[config.mk]
export PLATFORM = ihp-sg13g2
export DESIGN_NAME = reg_manager
export DESIGN_NICKNAME = d
export VERILOG_FILES = /design/src/rtl/cpu_pkg.sv /design/src/rtl/reg_file.sv /design/src/rtl/reg_manager.sv
export SDC_FILE = /design/constraint.sdc
export NUM_CORES = 2
export LEC_CHECK = 0
export BUFFER_PORTS_ARGS = -buffer_cell sg13g2_buf_4
export CAP_MARGIN = 20
export CELL_PAD_IN_SITES_DETAIL_PLACEMENT = 1
export CELL_PAD_IN_SITES_GLOBAL_PLACEMENT = 1
export CORE_AREA = 25 25 507 510
export DETAILED_ROUTE_END_ITERATION = 6
export DIE_AREA = 0 0 532 535
export PLACE_DENSITY = 0.85
export SETUP_SLACK_MARGIN = 0.02
export SYNTH_ARGS = -nofsm -noshare
export SYNTH_HDL_FRONTEND = slang
export SYNTH_SLANG_ARGS = --single-unit
[constraint.sdc]
create_clock -name clk -period 19.31 [get_ports clk]
set_input_delay 0.9655 -clock clk [delete_from_list [all_inputs] [get_ports clk]]
set_output_delay 0.9655 -clock clk [all_outputs]
set_load 0.05 [all_outputs]
[src/rtl/cpu_pkg.sv]
// Shared CPU types: execute-unit selects, ALU sub-units and op selects, and issue FSM states.
package cpu_pkg;
  localparam int xlen = 32;

  typedef enum logic [1:0] {
    UNIT_ALU = 2'h0, UNIT_MUL = 2'h1, UNIT_DIV = 2'h2, UNIT_CSR = 2'h3
  } unit_e;

  typedef enum logic [2:0] {
    SU_JUMP = 3'd0, SU_BRANCH = 3'd1, SU_ADD = 3'd2, SU_LOGIC = 3'd3, SU_SHIFT = 3'd4
  } sub_unit_e;

  // op selects within each sub-unit
  localparam logic [5:0] SEL_JAL = 6'd0, SEL_LUI = 6'd1;
  localparam logic [5:0] SEL_BEQ = 6'd0, SEL_BNE = 6'd1, SEL_BLT = 6'd2, SEL_BGE = 6'd3;
  localparam logic [5:0] SEL_ADD = 6'd0, SEL_SUB = 6'd1;
  localparam logic [5:0] SEL_XOR = 6'd0, SEL_OR  = 6'd1, SEL_AND = 6'd2, SEL_SLT = 6'd3;
  localparam logic [5:0] SEL_SLL = 6'd0, SEL_SRL = 6'd1, SEL_SRA = 6'd2;

  typedef enum logic [1:0] {IDLE = 2'd0, EXEC = 2'd1, WB = 2'd2} rm_state_e;

  typedef struct packed {
    unit_e       unit;
    sub_unit_e   sub_unit;
    logic [5:0]  sel;
    logic [4:0]  rd;
    logic        imm_sel;
  } issue_ctl_t;
endpackage

[src/rtl/reg_file.sv]
// 32 x XLEN integer register file: two async read ports, one sync write port, x0 reads zero.
module reg_file #(
  parameter int XLEN = 32
) (
  input  logic            clk,
  input  logic            rst,
  input  logic [4:0]      ra1,
  input  logic [4:0]      ra2,
  output logic [XLEN-1:0] rd1,
  output logic [XLEN-1:0] rd2,
  input  logic            we,
  input  logic [4:0]      wa,
  input  logic [XLEN-1:0] wd
);
  logic [XLEN-1:0] regs [32];

  always_ff @(posedge clk or posedge rst) begin
    if (rst) begin
      for (int i = 0; i < 32; i++) regs[i] <= '0;
    end else if (we && wa != 5'd0) begin
      regs[wa] <= wd;
    end
  end

  assign rd1 = (ra1 == 5'd0) ? '0 : regs[ra1];
  assign rd2 = (ra2 == 5'd0) ? '0 : regs[ra2];
endmodule

[src/rtl/reg_manager.sv]
// Issue stage between decoder and ALU: operand read, ALU handshake with timeout, writeback/redirect.
// Optional REG_MANAGER_FWD_EN: accept during WB with forwarding of the WB value.
module reg_manager
  import cpu_pkg::*;
#(
  parameter int XLEN       = xlen,
  parameter int OK_TIMEOUT = 8
) (
  input  logic            clk,
  input  logic            rst,
  input  logic            dec_valid_i,
  output logic            dec_ready_o,
  input  logic [1:0]      dec_unit_i,
  input  logic [2:0]      dec_sub_unit_i,
  input  logic [5:0]      dec_sel_i,
  input  logic [4:0]      dec_rs1_i,
  input  logic [4:0]      dec_rs2_i,
  input  logic [4:0]      dec_rd_i,
  input  logic [XLEN-1:0] dec_imm_i,
  input  logic            dec_imm_sel_i,
  output logic [1:0]      alu_unit_o,
  output logic [2:0]      alu_sub_unit_o,
  output logic [5:0]      alu_sel_o,
  output logic [XLEN-1:0] alu_rs1_o,
  output logic [XLEN-1:0] alu_rs2_o,
  output logic [4:0]      alu_rd_o,
  output logic [XLEN-1:0] alu_immediate_o,
  output logic            alu_imm_o,
  input  logic            alu_ok_i,
  input  logic [XLEN-1:0] alu_result_i,
  input  logic            alu_branch_i,
  output logic            redirect_o,
  output logic [XLEN-1:0] redirect_pc_o,
  output logic            busy_o,
  output logic            err_o
);
  localparam int CW = $clog2(OK_TIMEOUT + 1);

  rm_state_e       state, state_nx;
  issue_ctl_t      ctl_q;
  logic [XLEN-1:0] rs1_q, rs2_q, imm_q, res_q;
  logic [XLEN-1:0] rf_a, rf_b, op_a, op_b;
  logic [CW-1:0]   cnt_q, cnt_nx;
  logic            br_q, err_q;
  logic            accept, timeout, wb_we;

  reg_file #(.XLEN(XLEN)) u_rf (
    .clk(clk), .rst(rst),
    .ra1(dec_rs1_i), .ra2(dec_rs2_i), .rd1(rf_a), .rd2(rf_b),
    .we(wb_we), .wa(ctl_q.rd), .wd(res_q)
  );

  assign wb_we = (state == WB) && (ctl_q.sub_unit != SU_BRANCH);

`ifdef REG_MANAGER_FWD_EN
  // an instruction accepted in WB must see the value being written this cycle
  assign dec_ready_o = ((state == IDLE) || (state == WB)) && !err_q;
  assign op_a = (wb_we && ctl_q.rd != 5'd0 && dec_rs1_i == ctl_q.rd) ? res_q : rf_a;
  assign op_b = (wb_we && ctl_q.rd != 5'd0 && dec_rs2_i == ctl_q.rd) ? res_q : rf_b;
`else
  assign dec_ready_o = (state == IDLE) && !err_q;
  assign op_a = rf_a;
  assign op_b = rf_b;
`endif

  assign accept  = dec_valid_i && dec_ready_o;
  assign cnt_nx  = cnt_q + 1'b1;
  assign timeout = (state == EXEC) && !alu_ok_i && (cnt_nx == CW'(OK_TIMEOUT));

  always_comb begin
    state_nx = state;
    case (state)
      IDLE:    if (accept) state_nx = EXEC;
      EXEC:    if (alu_ok_i) state_nx = WB;
               else if (timeout) state_nx = IDLE;
      WB:      state_nx = accept ? EXEC : IDLE;
      default: state_nx = IDLE;
    endcase
  end

  always_ff @(posedge clk or posedge rst) begin
    if (rst) begin
      state <= IDLE;
      ctl_q <= '0;
      rs1_q <= '0;
      rs2_q <= '0;
      imm_q <= '0;
      res_q <= '0;
      br_q  <= 1'b0;
      cnt_q <= '0;
      err_q <= 1'b0;
    end else begin
      state <= state_nx;
      if (accept) begin
        ctl_q <= '{unit: unit_e'(dec_unit_i), sub_unit: sub_unit_e'(dec_sub_unit_i),
                   sel: dec_sel_i, rd: dec_rd_i, imm_sel: dec_imm_sel_i};
        rs1_q <= op_a;
        rs2_q <= op_b;
        imm_q <= dec_imm_i;
        cnt_q <= '0;
      end
      if (state == EXEC) begin
        if (alu_ok_i) begin
          res_q <= alu_result_i;
          br_q  <= alu_branch_i;
        end else begin
          cnt_q <= cnt_nx;
        end
      end
      if (timeout) err_q <= 1'b1;
    end
  end

  assign alu_unit_o      = ctl_q.unit;
  assign alu_sub_unit_o  = ctl_q.sub_unit;
  assign alu_sel_o       = ctl_q.sel;
  assign alu_rd_o        = ctl_q.rd;
  assign alu_imm_o       = ctl_q.imm_sel;
  assign alu_rs1_o       = rs1_q;
  assign alu_rs2_o       = rs2_q;
  assign alu_immediate_o = imm_q;
  assign redirect_o      = (state == WB) && (ctl_q.sub_unit == SU_BRANCH) && br_q;
  assign redirect_pc_o   = res_q;
  assign busy_o          = (state != IDLE);
  assign err_o           = err_q;
endmodule

# ---- Word-level counts from Yosys, hierarchy flattened
# Index checks and enable logic that the tools add are counted.
dict set report word_totals {
  register_bits 1177
  out_inout_bits 149
  elab_cells 97
}
dict set report op_classes {
  n_addsub 1
  n_lt_le_gt_ge 4
  n_eq_ne 7
  mux 19
  n_bitwise 3
  n_reduce_logical 18
}
# op count
set op_table {}
lappend op_table {{$bwmux 1024} 1}
lappend op_table {{$bmux 32 s5} 2}
lappend op_table {{$mux 32} 7}
lappend op_table {{$demux 32 s5} 1}
lappend op_table {{$ge 6x6->1 const B} 3}
lappend op_table {{$not 5->6} 3}
lappend op_table {{$mux 4} 3}
lappend op_table {{$logic_not 5->1} 2}
lappend op_table {{$logic_and 1x1->1} 9}
lappend op_table {{$lt 6x1->1 const B} 1}
lappend op_table {{$mux 2} 3}
lappend op_table {{$pmux 2 s3} 1}
lappend op_table {{$reduce_bool 5->1} 1}
lappend op_table {{$add 4x1->4 const B} 1}
lappend op_table {{$eq 4x4->1 const B} 1}
lappend op_table {{$reduce_and 2->1} 2}
lappend op_table {{$eq 3x1->1 const B} 1}
lappend op_table {{$ne 3x1->1 const B} 1}
lappend op_table {{$ne 3x3->1 const B} 1}
lappend op_table {{$eq 2x1->1 const B} 1}
lappend op_table {{$eq 2x2->1 const B} 1}
lappend op_table {{$logic_not 1->1} 2}
lappend op_table {{$logic_not 2->1} 1}
lappend op_table {{$ne 2x2->1 const B} 1}
lappend op_table {{other kinds (2)} 2}

# ---- Logic depth before layout (Yosys ltp)
dict set report logic_depth {
  word_depth 6
  mapped_depth 9
}

# ---- Hierarchy
# Synthesis repeated with hierarchy kept, for this count alone.
dict set report unflattened {
  cells_unflattened 4079
  hier_area_um2 111238.3
}
# mod n_inst cells_each area_each_um2 seq_area_each_um2
set modules_own_cells {}
lappend modules_own_cells {reg_file 1 3729 100480.7 48596.9}
lappend modules_own_cells {reg_manager 1 350 10757.6 7495.3}

# ---- Worst setup path after synthesis
# OpenSTA, ideal clock, no wires.
dict set report synth_path {
  path_type {input -> register}
  start {input port dec_rs1_i[0]}
  end {register rs1_q[1], in the netlist alu_rs1_o[1]}
  setup_ps 122
  arrival_ps 1913
  slack_ps 17275
  cell_stages 7
  path_buffers 3
  path_cell_list {buf_8 -> buf_8 -> buf_2 -> mux4_1 -> mux4_1 -> a22oi_1 -> nand2_1}
}
dict set report synth_between {
  elab_chain_cells 5
}
# element line
set synth_rtl {}
lappend synth_rtl {{start, declared} reg_manager.sv:16} ;# input logic [4:0] dec_rs1_i,
lappend synth_rtl {{$not 5->6 (not written as such)} reg_file.sv:25} ;# assign rd1 = (ra1 == 5'd0) ? '0 : regs[ra1];
lappend synth_rtl {{$bmux 32 s5} reg_file.sv:25}
lappend synth_rtl {{$mux 32 (not written as such) (2 in a row)} reg_file.sv:25}
lappend synth_rtl {{$mux 32 (*)} reg_file.sv:25}
lappend synth_rtl {{end signal, assigned} reg_manager.sv:97} ;# rs1_q <= op_a;
lappend synth_rtl {{end, declared} reg_manager.sv:41} ;# logic [XLEN-1:0] rs1_q, rs2_q, imm_q, res_q;
# Mark *: on every way between the ends. The rest lies on a longest branch, timed or not. The select of a mux whose other input is x is not followed.
# A chain may end at the register's enable or synchronous reset.

# ---- Worst setup path after layout
dict set report layout_path {
  start {input port dec_rs2_i[0]}
  end {register rs2_q[12], in the netlist alu_rs2_o[12]}
}
dict set report layout_between {
  elab_chain_cells 5
}
# element line
set layout_rtl {}
lappend layout_rtl {{start, declared} reg_manager.sv:17} ;# input logic [4:0] dec_rs2_i,
lappend layout_rtl {{$not 5->6 (not written as such)} reg_file.sv:26} ;# assign rd2 = (ra2 == 5'd0) ? '0 : regs[ra2];
lappend layout_rtl {{$bmux 32 s5} reg_file.sv:26}
lappend layout_rtl {{$mux 32 (not written as such) (2 in a row)} reg_file.sv:26}
lappend layout_rtl {{$mux 32 (*)} reg_file.sv:26}
lappend layout_rtl {{end signal, assigned} reg_manager.sv:98} ;# rs2_q <= op_b;
lappend layout_rtl {{end, declared} reg_manager.sv:41}
# Marked as above.

==> results.json <==
{
  "outcome": "complete, but fails checks",
  "failed_checks": "max-fanout violations",
  "reg2reg_slack_ns": 16.04,
  "metal3_usage_pct": 21.4,
  "p_total_mw": 5.85,
  "ys_ff_latch": 1145,
  "rsz0062_at_grt": "no",
  "startpoint_type": "primary input",
  "seq_area_sq_um": 56100,
  "io_buffers": 244,
  "nets": 4981,
  "path_clk_slew_ns": 0.03,
  "drv_slew": 0,
  "period_share_pct": 22.9,
  "cts_hold_buf": 0,
  "clock-sinks": 1145,
  "fill_cells": 12844,
  "metal3_length_um": 134000,
  "wl_per_cell_um": 60.6,
  "cts_inserted_buffers": 193,
  "grt_pass1_vias": 42833,
  "hold_slack_ns": 0.294,
  "grt_pass1_wl_um": 414000,
  "timing.max_cap.violations": 0,
  "p_int_mw": 4.92,
  "finalCriticalPeriod_ns": 4.41,
  "endpoint_kind": "flip-flop",
  "hold_viol_final": 0,
  "p_leak_nw": 7340,
  "antenna_cells": 0,
  "final.setup.tns_ns": 0,
  "yosys_most_used_dff": "dfrbpq_1",
  "seqPwrFrac_pct": 54.9,
  "reg2reg_depth": 7,
  "post_synth.cell_area_avg_sq_um": 26.3,
  "area_growth_pct": 10.3,
  "netSwitchingFraction_pct": 15.7,
  "drt-initial-drc-count": 3447,
  "grt_max_degree": 17,
  "cts_tree": "done",
  "ys_seq_area_share_pct": 50.6,
  "holdPathStages": 2,
  "dieWidth_um": 532,
  "multi_input_area_sq_um": 47400,
  "ioPinCount": 245,
  "well_tap_count": 0,
  "setup_violations": 0,
  "place.gp.congestion": 0.513,
  "power_density_nw_per_um2": 47.9,
  "fmax_mhz": 227,
  "critPathArrivalTime_ns": 4.72,
  "dpl.hpwl_um": 211000,
  "drt-total-wl_um": 297000,
  "first_pass_iters": 5,
  "fp-row-count": 127,
  "metal2_length_um": 144000,
  "path_class": "primary input to flip-flop",
  "drv_fanout": 1,
  "core_area_sq_um": 231000,
  "hp-class": "flip-flop to flip-flop",
  "syn_nets": 4302,
  "cts_root_buf": "buf_16",
  "synthCells": 4206,
  "fin_util_pct": 52.9,
  "grtUsagemetal4_pct": 0.995,
  "gr-usage-metal2_pct": 30.5,
  "peakVddDrop_mv": 1.06,
  "p_switching_mw": 0.920,
  "power.clock.fraction_pct": 40.7,
  "fp.dieH_um": 535,
  "antenna_found_initial": 1,
  "h-tree-depth": 5,
  "worst_slew_pin_slew_ns": 1.19,
  "p_comb_share_pct": 4.4,
  "dieArea_sq_um": 285000,
  "top_usage_layer": "Metal2",
  "viasPerCell": 8.59,
  "grtUsageTotal_pct": 13.0,
  "syn_area_sq_um": 111000,
  "drcViolationCount": 0,
  "num_vias": 42097,
  "cts_buffer_depth": 4,
  "postCtsSetupRepairBufs": 0,
  "initial_core_util_pct": 47.9,
  "grt.overflow.total": 0,
  "layout_commonest_cell": "mux2_1",
  "dp_slack_ns": 14.60,
  "drive_above_1_share_pct": 9.71,
  "cts_resized": 0,
  "cp_max_fo": 8,
  "dr_wl_metal4_um": 16900,
  "yosysWarnings": 1,
  "fin_skew_ns": 0.0154,
  "maxSlewHeadroom_pct": 52.5,
  "synth_cell_types": 36,
  "clock_latency_ns": 0.44,
  "finalWorstSetupSlack_ns": 14.90,
  "ant_nets": 0,
  "crit_required_ns": 19.62,
  "layout_common_cells": "mux2_1, dfrbpq_1, buf_1, mux4_1, buf_4"
}
-- final cells by class --
class	instances	share of cell area (%)
repair buffers	996	7.37
clock inverters	1	0.00446
clock buffers	210	7.80
multi-input cells	2528	38.8
inverters	21	0.0980
flip-flops and latches	1145	45.9
-- cells in the mapped netlist, types with 19 or more instances --
cell type | number | share of area (%)
nand2_1 | 124 | 0.81
a21oi_1 | 53 | 0.43
nand2b_1 | 62 | 0.51
nor3_1 | 28 | 0.23
buf_2 | 110 | 0.90
dfrbpq_1 | 1145 | 51
nand4_1 | 19 | 0.19
nor2_1 | 85 | 0.56
a221oi_1 | 65 | 0.85
o21ai_1 | 102 | 0.84
buf_1 | 170 | 1.1
mux2_1 | 1227 | 20
and2_1 | 32 | 0.26
a22oi_1 | 87 | 0.85
mux4_1 | 441 | 15
inv_1 | 19 | 0.093
nor2b_1 | 36 | 0.29
buf_4 | 100 | 1.3
buf_8 | 117 | 2.5
nand3_1 | 78 | 0.64
-- flip-flops by register name, summed over array words and instances (netlist names) --
register / cells
u_rf.regs: 992
alu_immediate_o: 32
alu_rs1_o: 32
alu_rs2_o: 32
redirect_pc_o: 32
alu_sel_o: 6
alu_rd_o: 5
cnt_q: 4
alu_sub_unit_o: 3
alu_unit_o: 2
state: 2
alu_imm_o: 1
br_q: 1
err_o: 1
-- path summary, 6_finish.rpt --
path	to	start
worst min register to register	alu_rs2_o[3]$_DFFE_PP0P_	alu_rs2_o[3]$_DFFE_PP0P_
worst max-delay path	alu_rs2_o[12]$_DFFE_PP0P_	dec_rs2_i[0]
max in group asynchronous	alu_immediate_o[12]$_DFFE_PP0P_	rst
min in group asynchronous	br_q$_DFFE_PP0P_	rst
worst min-delay path	alu_rs2_o[3]$_DFFE_PP0P_	alu_rs2_o[3]$_DFFE_PP0P_
worst max register to register	u_rf.regs[130]$_DFFE_PP0P_	state[1]$_DFFE_PP0P_
-- critical path, cell delays in order --
cell and delay, ns:
buf_4 0.08, buf_1 0.33, buf_1 0.25, buf_1 0.32, buf_1 0.38, buf_1 0.37
buf_1 0.37, buf_1 0.28, buf_1 0.29, buf_1 0.34, mux4_1 0.31, or3_1 0.14
o21ai_1 0.05, a221oi_1 0.08, a21o_1 0.15
-- power groups by stage --
stage	sequential, mW	combinational, mW	clock (mW)
after CTS	3.21	0.254	2.36
final	3.21	0.259	2.38
after global routing	3.21	0.266	2.45
after floorplan	3.33	0.185	0
after global placement	3.24	0.249	0
after detailed placement	3.24	0.252	0
-- per-stage QoR --
step	std cells	area [sq um]
floorplan	4206	111000
CTS	4901	122000
detailed placement	4690	113000
global placement	4690	113000
finish	4901	122000
global route	4901	122000
-- kinds of logic after synthesis --
| group | Yosys count | share of synthesized area [%] |
|---|---|---|
| AOI/OAI and AO/OA | 324 | 3.17 |
| xor gates and xnor gates | 3 | 0.0393 |
| buffers and inverters | 533 | 6.54 |
| DFF | 1145 | 50.6 |
| muxes | 1668 | 35.3 |
| and+or+nand+nor | 533 | 4.33 |
-- routing by layer --
layer   vias up  share of wire [%]
Metal3     1875                 45
Metal4       83                5.7
Metal2    21517                 49
Metal1    18622                  -
Metal5        -               0.50
(Power assumes the default switching activity.)
